--- config.mk ---
export PLATFORM = ihp-sg13g2
export DESIGN_NAME = neuron_mac_seq
export DESIGN_NICKNAME = d
export VERILOG_FILES = /design/src/rtl/ann_pkg.sv /design/src/rtl/q88_saturate.sv /design/src/rtl/neuron_mac_seq.sv
export SDC_FILE = /design/constraint.sdc
export NUM_CORES = 1
export LEC_CHECK = 0
export ABC_AREA = 1
export BUFFER_PORTS_ARGS = -buffer_cell sg13g2_buf_4
export CAP_MARGIN = 20
export CORE_UTILIZATION = 25
export CTS_BUF_LIST = sg13g2_buf_4
export DETAILED_ROUTE_END_ITERATION = 6
export GPL_TIMING_DRIVEN = 0
export SYNTH_ARGS = -nofsm -noshare
export SYNTH_HDL_FRONTEND = slang
export SYNTH_HIERARCHICAL = 1
export SYNTH_SLANG_ARGS = --single-unit
export TNS_END_PERCENT = 20
--- constraint.sdc ---
create_clock -name CLK -period 7.4 [get_ports CLK]
set_clock_uncertainty 0.1 [all_clocks]
set_input_delay 0.37 -clock CLK [delete_from_list [all_inputs] [get_ports CLK]]
set_output_delay 0.37 -clock CLK [all_outputs]
set_load 0.05 [all_outputs]
--- src/rtl/ann_pkg.sv ---
// Shared Q8.8 definitions for the ANN datapath: widths, saturation limits,
// FSM state type and the Q8.8 clamp helper.
package ann_pkg;

  localparam int DW         = 16;
  localparam int FRAC       = 8;
  localparam int N_TAPS_DEF = 28;
  localparam int AW_DEF     = 5;

  localparam logic [DW-1:0] Q88_MAX = 16'h7FFF;
  localparam logic [DW-1:0] Q88_MIN = 16'h8000;

  typedef enum logic [2:0] {
    S_IDLE,
    S_RUN,
    S_DRAIN,
    S_SAT,
    S_HOLD
  } state_t;

  // Clamp an already-shifted signed value into the Q8.8 range.
  function automatic logic [DW-1:0] sat_q88(input logic signed [63:0] v);
    logic [DW-1:0] r;
    if (v > 64'sd32767)
      r = Q88_MAX;
    else if (v < -64'sd32768)
      r = Q88_MIN;
    else
      r = v[DW-1:0];
    return r;
  endfunction

endpackage

--- src/rtl/q88_saturate.sv ---
// Combinational accumulator-to-Q8.8 conversion: drop FRAC bits, clamp to 16 bits.
// With NEURON_RELU_EN defined, negative results are additionally forced to zero.
module q88_saturate
  import ann_pkg::*;
#(
  parameter int ACC_W = 37
) (
  input  logic signed [ACC_W-1:0] acc,
  output logic [DW-1:0]           result
);

  logic signed [ACC_W-1:0] shifted;
  logic [DW-1:0]           clamped;

  always_comb begin
    shifted = acc >>> FRAC;
    clamped = sat_q88(64'(shifted));
`ifdef NEURON_RELU_EN
    result  = clamped[DW-1] ? '0 : clamped;
`else
    result  = clamped;
`endif
  end

endmodule

--- src/rtl/neuron_mac_seq.sv ---
// One hidden-layer neuron: streams N_TAPS weight/pixel pairs, accumulates with bias,
// returns a saturated Q8.8 result under valid/ready. Optional ReLU via NEURON_RELU_EN.
module neuron_mac_seq
  import ann_pkg::*;
#(
  parameter int N_TAPS = N_TAPS_DEF,
  parameter int AW     = AW_DEF
) (
  input  logic          CLK,
  input  logic          RST_N,
  input  logic          START,
  input  logic [DW-1:0] BIAS,
  output logic [AW-1:0] ADDR,
  output logic          EN,
  input  logic [DW-1:0] W_DO,
  input  logic [DW-1:0] X_DO,
  output logic          BUSY,
  output logic [DW-1:0] OUT_DATA,
  output logic          OUT_VALID,
  input  logic          OUT_READY
);

  localparam int            ACC_W = 2*DW + AW;
  localparam logic [AW-1:0] LAST  = AW'(N_TAPS - 1);

  state_t                  state, state_next;
  logic signed [2*DW-1:0]  prod;
  logic                    prod_valid;
  logic signed [ACC_W-1:0] acc;
  logic signed [ACC_W-1:0] bias_ext;
  logic signed [ACC_W-1:0] prod_ext;
  logic [DW-1:0]           sat_result;
  logic                    last_addr;

  assign last_addr = (ADDR == LAST);
  assign bias_ext  = {{(ACC_W-DW-FRAC){BIAS[DW-1]}}, BIAS, {FRAC{1'b0}}};
  assign prod_ext  = {{(ACC_W-2*DW){prod[2*DW-1]}}, prod};

  always_ff @(posedge CLK) begin
    if (!RST_N)
      state <= S_IDLE;
    else
      state <= state_next;
  end

  always_comb begin
    state_next = state;
    unique case (state)
      S_IDLE:  if (START) state_next = S_RUN;
      S_RUN:   if (last_addr) state_next = S_DRAIN;
      S_DRAIN: state_next = S_SAT;
      S_SAT:   state_next = S_HOLD;
      S_HOLD:  if (OUT_READY) state_next = S_IDLE;
      default: state_next = S_IDLE;
    endcase
  end

  always_comb begin
    EN        = (state == S_RUN);
    BUSY      = (state != S_IDLE);
    OUT_VALID = (state == S_HOLD);
  end

  // Memory data for the address issued last cycle is present whenever EN is high;
  // prod_valid then lags one more cycle to gate the accumulate.
  always_ff @(posedge CLK) begin
    if (!RST_N) begin
      ADDR       <= '0;
      prod       <= '0;
      prod_valid <= 1'b0;
      acc        <= '0;
      OUT_DATA   <= '0;
    end else begin
      prod_valid <= EN;
      if (EN)
        prod <= $signed(W_DO) * $signed(X_DO);
      if (prod_valid)
        acc <= acc + prod_ext;
      case (state)
        S_IDLE: begin
          if (START) begin
            ADDR <= '0;
            acc  <= bias_ext;
          end
        end
        S_RUN:  if (!last_addr) ADDR <= ADDR + AW'(1);
        S_SAT:  OUT_DATA <= sat_result;
        S_HOLD: if (OUT_READY) ADDR <= '0;
        default: ;
      endcase
    end
  end

  q88_saturate #(.ACC_W(ACC_W)) u_sat (
    .acc    (acc),
    .result (sat_result)
  );

endmodule

# Word level (Yosys, flattened, before mapping)
# Cells that the tools add are included.
[word_totals]
reg_bits = 94
[op_classes]
add_sub_neg = 2
n_mul = 1
order_cmp = 2
n_eq_ne = 9
mux = 13
reduce_logical = 5
[ops]
columns = ["cell", "n"]
rows = [
  ["$mux 37", 3],
  ["$add 37x32->37", 1],
  ["$mul 16x16->32", 1],
  ["$mux 16", 2],
  ["$gt 29x16->1 const B", 1],
  ["$lt 29x16->1 const B", 1],
  ["$mux 5", 3],
  ["$pmux 3 s5", 1],
  ["$pmux 5 s3", 1],
  ["$mux 3", 3],
  ["$eq 3x2->1 const B", 2],
  ["$reduce_bool 3->1", 2],
  ["$add 5x1->5 const B", 1],
  ["$eq 5x5->1 const B", 1],
  ["$ne 2x1->1 const B", 2],
  ["$ne 2x2->1 const B", 2],
  ["$reduce_and 4->1", 1],
  ["$eq 3x1->1 const B", 1],
  ["$eq 3x3->1 const B", 1],
  ["$logic_not 3->1", 1],
  ["$reduce_and 3->1", 1],
]

# Depth between registers and ports, before layout
# Gate-level depths: netlist (run 1).
[logic_depth]
ltp_word = 4
depth_mapped = 53

# Modules after synthesis
# The synthesis (run 1) kept the hierarchy.
[modules_own_cells]
columns = ["mod", "n_inst", "cells_per_inst", "area_per_inst_um2"]
rows = [
  ["neuron_mac_seq", 1, 2733, 30338.8],
  ["q88_saturate", 1, 57, 575.2],
]

# Worst setup path before layout (run 1)
# Ideal clock, no wire load.
[synth_timing]
path_kind = "input to register"
startpoint = "in W_DO[0]"
endpoint = "reg prod[30]"
setup_time_ps = 119
t_arrival_ps = 3410
required_time_ps = 7181
path_slack_ps = 3771
stages = 37
n_path_buf = 2
path_cell_list = "buf_16 > buf_16 > inv_2 > nand2_2 > xor2_1 > xor2_1 > xnor2_1 > xnor2_1 > xor2_1 > xor2_1 > xor2_1 > xor2_1 > xor2_1 > xor2_1 > xor2_1 > xnor2_1 > xor2_1 > nand2_2 > nand2_2 > nand3_1 > nand2_2 > nand2_2 > nand2_2 > nand2_2 > nand2_2 > nand3_1 > nand2_2 > nand2_2 > nand2_2 > nor2_2 > nor2b_2 > nand2_2 > nand2_2 > nand3_1 > nand2_2 > nor2_2 > nor2_2"
[synth_between]
elab_chain_cells = 1
[synth_lines]
columns = ["element", "line_no", "rtl"]
rows = [
  ["from (decl)", "neuron_mac_seq.sv:15", "input logic [DW-1:0] W_DO,"],
  ["$mul 16x16->32", "neuron_mac_seq.sv:76", "prod <= $signed(W_DO) * $signed(X_DO);"],
  ["to (signal assigned)", "neuron_mac_seq.sv:76", ""],
  ["to (decl)", "neuron_mac_seq.sv:27", "logic signed [2*DW-1:0] prod;"],
]
# Every way passes these cells.
# A chain may end at the register's enable or synchronous reset.

# Final worst setup path (run 1)
[layout_timing]
startpoint = "in X_DO[15]"
endpoint = "reg prod[31]"
[layout_between]
elab_chain_cells = 1
[layout_lines]
columns = ["element", "line_no", "rtl"]
rows = [
  ["from (decl)", "neuron_mac_seq.sv:16", "input logic [DW-1:0] X_DO,"],
  ["$mul 16x16->32", "neuron_mac_seq.sv:76", ""],
]
# Every way passes these cells.

==> results of run 1 <==
==> metal layers <==
metal	part of all wire	wire [um]	vias up
Metal3	0.44	27800	274
Metal5	0.00021	13	-
Metal2	0.52	32600	7273
Metal4	0.037	2330	2
Metal1	-	-	9148
==> report_power, final <==
group,internal [uW],switching [uW]
Sequential,798,43.8
Clock,84.7,114
Combinational,2410,2900
Total,3290,3060
==> logic make-up after synthesis <==
group,synth area share
simple gates,0.338
xor+xnor,0.246
compound gates,0.155
buf+inv,0.111
flops,0.149
mux,0.000587
other cells,0.000235
==> worst register-to-register path, delay by kind of cell, from the launching register on <==
kind | cells | stage delay, ns
AND/OR/NAND/NOR | 27 | 2.13
AO/OA/AOI/OAI | 8 | 0.92
flip-flops | 1 | 0.22
XOR/XNOR | 1 | 0.17
buffers and inverters | 1 | 0.04
==> flip-flops by register name, indices dropped and copies added, names as in the netlist <==
register / count
state: 3
acc: 37
OUT_DATA: 16
prod: 32
ADDR: 5
prod_valid: 1
==> path summary, 6_finish.rpt <==
| check | slack (ns) | cells past startpoint | start | endpoint |
|---|---|---|---|---|
| max | 3.27 | 36 | X_DO[15] | prod[31]$_SDFFE_PN0P_ |
| min | 0.17 | 3 | BIAS[15] | acc[36]$_SDFF_PN0_ |
| max reg2reg | 3.70 | 37 | prod[1]$_SDFFE_PN0P_ | acc[36]$_SDFF_PN0_ |
| min reg2reg | 0.20 | 2 | OUT_DATA[10]$_SDFFE_PN0P_ | OUT_DATA[10]$_SDFFE_PN0P_ |
==> area by class of cell <==
class / count / share of cell area
multi-input combinational: 2281 / 0.694
sequential: 94 / 0.140
buffer: 123 / 0.0551
inverter: 291 / 0.0489
timing repair buffer: 113 / 0.0341
tie: 94 / 0.0207
clock buffer: 17 / 0.00748
clock inverter: 2 / 0.000330
==> layout by cell type, fill, tap and decap left out, drive strengths merged, types with 3 or more instances in the layout <==
| cell | n |
|---|---|
| a21o | 68 |
| a21oi | 250 |
| a22oi | 42 |
| and2 | 66 |
| buf | 252 |
| dfrbpq | 94 |
| inv | 293 |
| nand2 | 676 |
| nand2b | 85 |
| nand3 | 101 |
| nand3b | 10 |
| nand4 | 3 |
| nor2 | 222 |
| nor2b | 60 |
| nor3 | 23 |
| o21ai | 126 |
| or2 | 21 |
| tiehi | 94 |
| xnor2 | 288 |
| xor2 | 235 |
==> metrics by stage <==
step	setup slack, ns	cells
after floorplan	3.77	2883
after global placement	3.38	2925
after detailed placement	2.92	2996
after CTS	3.26	3015
after global routing	2.85	3015
final	3.27	3015
==> out/results.tsv, run 1 <==
metric	value	unit
outcome	finished, violations left	
violated checks	fanout limit	
Die H	387	um
Synth area leader	dfrbpq_1	
I/O Buffers	42	
Metal2 Use GR	0.130	
routed length per placed instance	20.8	um
fmax	242	MHz
relative slew slack	0.878	
Max-cap violations	0	
global-route wire length before repair	99.0	mm
Max clock buf depth	2	
Resized Gates After CTS	0	
max-slew violations	0	
CTS Hold Bufs	0	
Nets	3067	
CP Data Required Time	7.49	ns
crit path DAT	4.22	ns
FILL cells	8646	
LEAKAGE	5.68	uW
Hold/Removal Path Class	in2reg	
CTS Buf Count	17	
Most Crowded Layer GR	Metal2	
cell with the most instances after synthesis	nand2_1	
share of the synthesized area in the top cell type	0.149	
Antenna diodes	0	
Yosys reg bits	94	
H-Tree Depth	4	
total gr overflow	0	
Yosys cell types	38	
remaining antenna violation count	0	
Final Power	6350	uW
post-synthesis cell count	2790	
final instance area	33000	um2
minimum clock period	4.13	ns
Slowest-stage cell, CP	buf_1	
fraction of layout cells with a size suffix above 1	0.101	
global placer's final weighted congestion	0.454	
Worst Max-Slew Pin Slew	0.305	ns
Tap Count	0	
post-DP HPWL	54.7	mm
multi-input logic area	22900	um2
Placed Area	32700	um2
number of remaining DRC errors	0	
Routed WL	62.7	mm
via density per instance	5.54	
gr usage total	0.0544	
post-CTS repair timing setup buffer count	0	
Critical Path Start Type	input pin	
Ys Warns	4	
RSZ-0062 raised after global routing	no	
Hold WS	0.174	ns
register area share after synthesis	0.149	
Area growth, synth to finish	6.66	%
Cell Pwr Density	193	nW/um2
Register Area	4600	um2
Final Util	0.270	
vias in the first global route	16600	
Root Buffer	buf_4	
Setup Crit Path Kind	in2reg	
die area	150000	um2
Peak supply drop	9.11	mV
Final Cycle Share	0.558	
max-fanout violation count	1	
Syn Area/Cell	11.1	um2
CTS tree	built	
CP top delay family	XOR/XNOR gates	
Final setup viols	0	
Worst Path Buf+Inv	8	
# clock sinks	94	
global routing usage on Metal4	0.00140	
Setup TNS	0	ns
routed vias	16700	
die width	387	um
Most used DFF post-synth	dfrbpq_1	
Synth Cell Area	30900	um2
Critical Path Max Stage Delay	0.18	ns
Critical Path End Type	flip-flop	
first-pass detailed-route iteration total	6	
clock slew seen by the registers of the worst setup and hold paths	0.05	ns
critical path peak fanout	8	
Initial DRC Count	672	
Hold Fails Final Rpt	0	
GRT Metal3 Usage	0.0901	
Starting Density	0.253	
worst skew pair latency	0.31	ns
core area	122000	um2
io pins	76	
largest net degree at the start of global routing	17	
Synth area leaders	dfrbpq_1 15%, xnor2_1 14%, nand2_1 13%	
num rows	92	
commonest cells in the netlist	565 x nand2_1, 288 x xnor2_1, 280 x inv_1	
initial antenna violation count	0	
No activity file was read; power rests on OpenSTA's default activity.
==> run 2, diff against run 1 <==
==> constraint.sdc (replaced) <==
create_clock -name CLK -period 3.75 [get_ports CLK]
set_clock_uncertainty 0.1 [all_clocks]
set_input_delay 0.1875 -clock CLK [delete_from_list [all_inputs] [get_ports CLK]]
set_output_delay 0.1875 -clock CLK [all_outputs]
set_load 0.05 [all_outputs]
==> run 2 against run 1 <==
The run still ends with fanout limit unresolved. Utilization is 0.80 points higher. Non-clock buffer count up 78. Wire length is 1.6% higher. Highest routed layer unchanged. Total power up 110%. Count of clock-buffer cells in the layout did not move. Die area stayed put. Cell area is 3.0% higher. Sequential power rose by 97%. Register-to-register slack lost 3.5 ns. Largest cell class unchanged. Largest power group unchanged. Worst hold slack worse by 0.14 ns.
==> out/results.tsv, run 2 (synthesized netlist as in run 1, its figures left out) <==
metric	value	unit
crit path launch	W_DO[1]	
max reg flops	37	
critical path peak fanout	6	
violated checks	fanout limit	
routed length per placed instance	20.6	um
CP Data Required Time	3.83	ns
Worst Setup EP	prod[24]$_SDFFE_PN0P_	
final std cells w/o fill	3093	
fmax	268	MHz
num rows	92	
via density per instance	5.50	
worst skew pair latency	0.31	ns
fraction of layout cells with a size suffix above 1	0.114	
Antenna diodes	0	
Final setup viols	0	
Final Power	13200	uW
Cell Pwr Density	390	nW/um2
Worst Max-Slew Pin Slew	0.303	ns
Metal2 Use GR	0.130	
Area growth, synth to finish	9.82	%
vias in the first global route	16700	
# clock sinks	94	
multi-input logic area	22900	um2
CP dominant cell by count	xor2_1	
total gr overflow	0	
LEAKAGE	5.63	uW
commonest non-fill, non-tap cell in the layout	nand2_1	
Peak supply drop	23.2	mV
Final Cycle Share	0.997	
Hold/Removal Path Class	in2reg	
Max-cap violations	0	
Routed WL	63.7	mm
FILL cells	8603	
FF-to-FF Start	acc[1]$_SDFF_PN0_	
routed vias	17000	
Critical Path Max Stage Delay	0.21	ns
gr usage total	0.0544	
largest reg by FF count	acc	
largest net degree at the start of global routing	17	
Critical Path End Type	flip-flop	
top flop regs	acc: 37 flops, prod: 32 flops, OUT_DATA: 16 flops	
Hold WS	0.0360	ns
Most Crowded Layer GR	Metal2	
Root Buffer	buf_4	
Starting Density	0.253	
number of remaining DRC errors	0	
post-DP HPWL	54.7	mm
end of the worst register-to-register path	acc[36]$_SDFF_PN0_	
RSZ-0062 raised after global routing	yes	
max-slew violations	0	
I/O Buffers	42	
die area	150000	um2
relative slew slack	0.879	
core area	122000	um2
reg-to-reg setup timing slack	0.16	ns
remaining antenna violation count	0	
GRT Metal3 Usage	0.0902	
io pins	76	
initial antenna violation count	0	
Die H	387	um
Tap Count	0	
CTS tree	built	
clock slew seen by the registers of the worst setup and hold paths	0.05	ns
outcome	finished, violations left	
Register Area	4610	um2
Hold Fails Final Rpt	0	
max-fanout violation count	1	
Final Util	0.278	
Max clock buf depth	2	
global routing usage on Metal4	0.00140	
first-pass detailed-route iteration total	5	
Critical Path Start Type	input pin	
die width	387	um
placed insts	2996	
crit path DAT	3.82	ns
commonest cells after routing, fill and taps aside	558 x nand2_1, 288 x xnor2_1, 282 x inv_1	
Slowest-stage cell, CP	xor2_1	
minimum clock period	3.74	ns
Nets	3145	
CTS Buf Count	17	
H-Tree Depth	4	
Setup Crit Path Kind	in2reg	
Initial DRC Count	682	
Worst R2R Path Depth	37	
global placer's final weighted congestion	0.454	
global-route wire length before repair	99.0	mm
## run 2: cell types whose count changed in the layout (fill, tap and decap cells not counted), moves of 4 or more
cell and delta:
dlygate4sd3_1 +16, a21oi_2 +5, a21oi_1 -5, nand2_1 -7, buf_8 +4, buf_2 +21
buf_1 +27, nand2_2 +7, buf_4 +9
## run 2: metrics by stage
| step | setup TNS [ns] | setup WS [ns] | instance area (um2) |
|---|---|---|---|
| 2_1_floorplan | 0 | 0.303 | 31600 |
| 3_3_place_gp | -0.145 | -0.0859 | 32200 |
| 3_5_place_dp | -2.94 | -0.548 | 32700 |
| 4_1_cts | 0 | 0.00688 | 33100 |
| 5_1_grt | -1.21 | -0.219 | 34000 |
| 6_report | 0 | 0.0131 | 34000 |
## run 2: power breakdown
part	internal [uW]	switching [uW]	total [uW]
combinational	5190	5980	11200
clock	167	227	400
sequential	1580	86.8	1660
## run 2: critical path: cells and delay by family
| kind | cells | cell delay, ns |
|---|---|---|
| xor gates and xnor gates | 14 | 2.33 |
| buffers and inverters | 10 | 0.64 |
| and+or+nand+nor | 9 | 0.50 |
| AOI/OAI and AO/OA | 2 | 0.13 |
## run 2: routing by layer
layer / vias up / routed length [um] / part of all wire
Metal2: 7434 / 33300 / 0.52
Metal3: 275 / 28000 / 0.44
Metal4: 2 / 2340 / 0.037
Metal1: 9305 / - / -
Metal5: - / 5 / 0.000078
## run 2: final cells by class
class,count,area share
Clock inverter,2,0.000321
Buffer,123,0.0537
Clock buffer,17,0.00727
Tie cell,94,0.0201
Sequential cell,94,0.136
Timing Repair Buffer,191,0.0600
Inverter,291,0.0475
Multi-Input combinational cell,2281,0.675
## run 2: timing repair
action	CTS	global route
resized for setup	8	59
pin swaps	0	83
hold endpoints to repair	7	9
endpoints found under the setup margin	5	13
hold buffers	7	9
setup buffers	0	62
## run 2: how the worst min path moves through the flow
stage | startpoint | end | slack [ns] | depth (start not counted)
after global routing | BIAS[8] | acc[16]$_SDFF_PN0_ | 0.006 | 3
after global placement | OUT_DATA[15]$_SDFFE_PN0P_ | OUT_DATA[15]$_SDFFE_PN0P_ | 0.18 | 2
after CTS | BIAS[14] | acc[22]$_SDFF_PN0_ | 0.0003 | 3
final | BIAS[8] | acc[16]$_SDFF_PN0_ | 0.04 | 3
after floorplan | prod[0]$_SDFFE_PN0P_ | prod[0]$_SDFFE_PN0P_ | 0.18 | 2
after detailed placement | OUT_DATA[8]$_SDFFE_PN0P_ | OUT_DATA[8]$_SDFFE_PN0P_ | 0.19 | 2
==> run 3, diff against run 2 <==
--- a/config.mk
+++ b/config.mk
@@ -8,6 +8,7 @@
 export ABC_AREA = 1
 export BUFFER_PORTS_ARGS = -buffer_cell sg13g2_buf_4
 export CAP_MARGIN = 20
+export CORE_ASPECT_RATIO = 1.75
 export CORE_UTILIZATION = 25
 export CTS_BUF_LIST = sg13g2_buf_4
 export DETAILED_ROUTE_END_ITERATION = 6
==> run 3 against run 2 <==
The run ends with fanout limit, setup timing unresolved. Flip-flop and latch count unchanged. Utilization increased by 0.49 points. Critical path depth increased by 10. First-iteration DRC count increased by 77%. Via count increased by 4.2%. Largest power group unchanged. Total power increased by 1.7%. Worst setup slack got worse by 0.072 ns. Worst hold slack improved by 0.045 ns. Fmax decreased by 1.9%.
==> out/results.tsv, run 3 (synthesized netlist as in run 1, its figures left out) <==
metric	value	unit
outcome	finished, violations left	
violated checks	fanout limit, setup timing	
die area	150000	um2
fmax	263	MHz
largest net degree at the start of global routing	17	
worst skew pair latency	0.31	ns
CP Data Required Time	3.84	ns
Root Buffer	buf_4	
Hold/Removal Path Class	in2reg	
Worst Path Buf+Inv	37	
Initial DRC Count	1207	
Final Cycle Share	1.02	
commonest cells after routing, fill and taps aside	554 x nand2_1, 288 x xnor2_1, 281 x inv_1	
relative slew slack	0.869	
global-route wire length before repair	103	mm
Critical Path End Type	flip-flop	
CTS Buf Count	17	
Routed WL	69.1	mm
Setup Crit Path Kind	reg2reg	
Peak supply drop	27.1	mV
vias in the first global route	15800	
top flop regs	acc: 37 flops, prod: 32 flops, OUT_DATA: 16 flops	
fraction of layout cells with a size suffix above 1	0.113	
Critical Path Max Stage Delay	0.21	ns
max-fanout violation count	1	
remaining antenna violation count	0	
largest reg by FF count	acc	
core area	122000	um2
Antenna diodes	0	
io pins	76	
first-pass detailed-route iteration total	5	
num rows	122	
H-Tree Depth	4	
total gr overflow	0	
minimum clock period	3.81	ns
crit path DAT	3.90	ns
critical path peak fanout	3	
initial antenna violation count	1	
Metal2 wire length	39.9	mm
clock slew seen by the registers of the worst setup and hold paths	0.06	ns
gr usage total	0.0576	
Cell Pwr Density	388	nW/um2
die width	301	um
routed vias	17700	
Critical Path Start Type	flip-flop	
Max clock buf depth	2	
WL Metal4	7.30	mm
max-slew violations	0	
via density per instance	5.59	
routed wl Metal3	21.9	mm
commonest non-fill, non-tap cell in the layout	nand2_1	
Starting Density	0.253	
Slowest-stage cell, CP	dfrbpq_2	
Setup TNS	-0.0591	ns
Final setup viols	1	
post-DP HPWL	59.0	mm
RSZ-0062 raised after global routing	yes	
LEAKAGE	5.59	uW
final std cells w/o fill	3171	
Tap Count	0	
number of remaining DRC errors	0	
routed length per placed instance	21.8	um
CP top delay family	buffers and inverters	
Hold WS	0.0813	ns
max reg flops	37	
Max-cap violations	0	
Hold Fails Final Rpt	0	
# clock sinks	94	
placed insts	2996	
I/O Buffers	42	
Die H	500	um
CTS tree	built	
Worst Max-Slew Pin Slew	0.328	ns
CP dominant cell by count	buf_1	
Setup WS post-layout	-0.0591	ns
global placer's final weighted congestion	0.449	
Area growth, synth to finish	12.0	%
Nets	3223	
[run 3: cell type report]
class | instances | area (um2)
buffer | 123 | 1870
clock buffer | 17 | 247
inverter | 291 | 1610
fill | 8702 | 87800
clock inverter | 2 | 10.9
timing repair buffer | 269 | 2650
multi-input combinational | 2281 | 22900
sequential | 94 | 4610
tie | 94 | 682
[run 3: metrics by stage]
stage / utilization / instance area (um2) / total power [uW] / worst slack, ns
final: 0.283 / 34600 / 13400 / -0.0591
after global routing: 0.283 / 34600 / 14800 / -0.265
after CTS: 0.272 / 33300 / 13000 / -0.00339
after detailed placement: 0.267 / 32700 / 12600 / -0.674
after global placement: 0.263 / 32200 / 12400 / -0.129
after floorplan: - / 31600 / 10800 / 0.303
[run 3: power breakdown]
| group | switching [uW] | internal [uW] | total (uW) |
|---|---|---|---|
| Sequential | 87.2 | 1580 | 1660 |
| Combinational | 6250 | 5130 | 11400 |
| Clock | 230 | 167 | 403 |
| Total | 6570 | 6870 | 13400 |
[run 3: layer usage]
metal | vias up | global-route usage | part of all wire
Metal3 | 674 | 0.0672 | 0.32
Metal1 | 9460 | - | -
Metal4 | 8 | 0.00428 | 0.11
Metal5 | - | 0 | 0.00022
Metal2 | 7597 | 0.169 | 0.58
[run 3: worst register-to-register path, delay by kind of cell (launching register included)]
kind | cells | stage delay [ns]
buffers and inverters | 37 | 2.55
and+or+nand+nor | 2 | 0.19
xor gates and xnor gates | 1 | 0.14
DFF | 1 | 0.21
AOI/OAI and AO/OA | 5 | 0.50
[run 3: repair_timing]
| item | CTS | global route |
|---|---|---|
| hold buffers | 15 | 2 |
| resized for setup | 29 | 57 |
| hold endpoints to repair | 15 | 2 |
| setup buffers | 3 | 136 |
| pin swaps | 7 | 114 |
| endpoints found under the setup margin | 8 | 16 |
[run 3: path summary, 6_finish.rpt]
path	start	cells past startpoint	endpoint	slack, ns
worst max-delay path	acc[1]$_SDFF_PN0_	45	acc[4]$_SDFF_PN0_	-0.06
worst min register to register	OUT_DATA[11]$_SDFFE_PN0P_	2	OUT_DATA[11]$_SDFFE_PN0P_	0.19
worst min-delay path	START	5	state[0]$_SDFFE_PN0P_	0.08
worst max register to register	acc[1]$_SDFF_PN0_	45	acc[4]$_SDFF_PN0_	-0.06
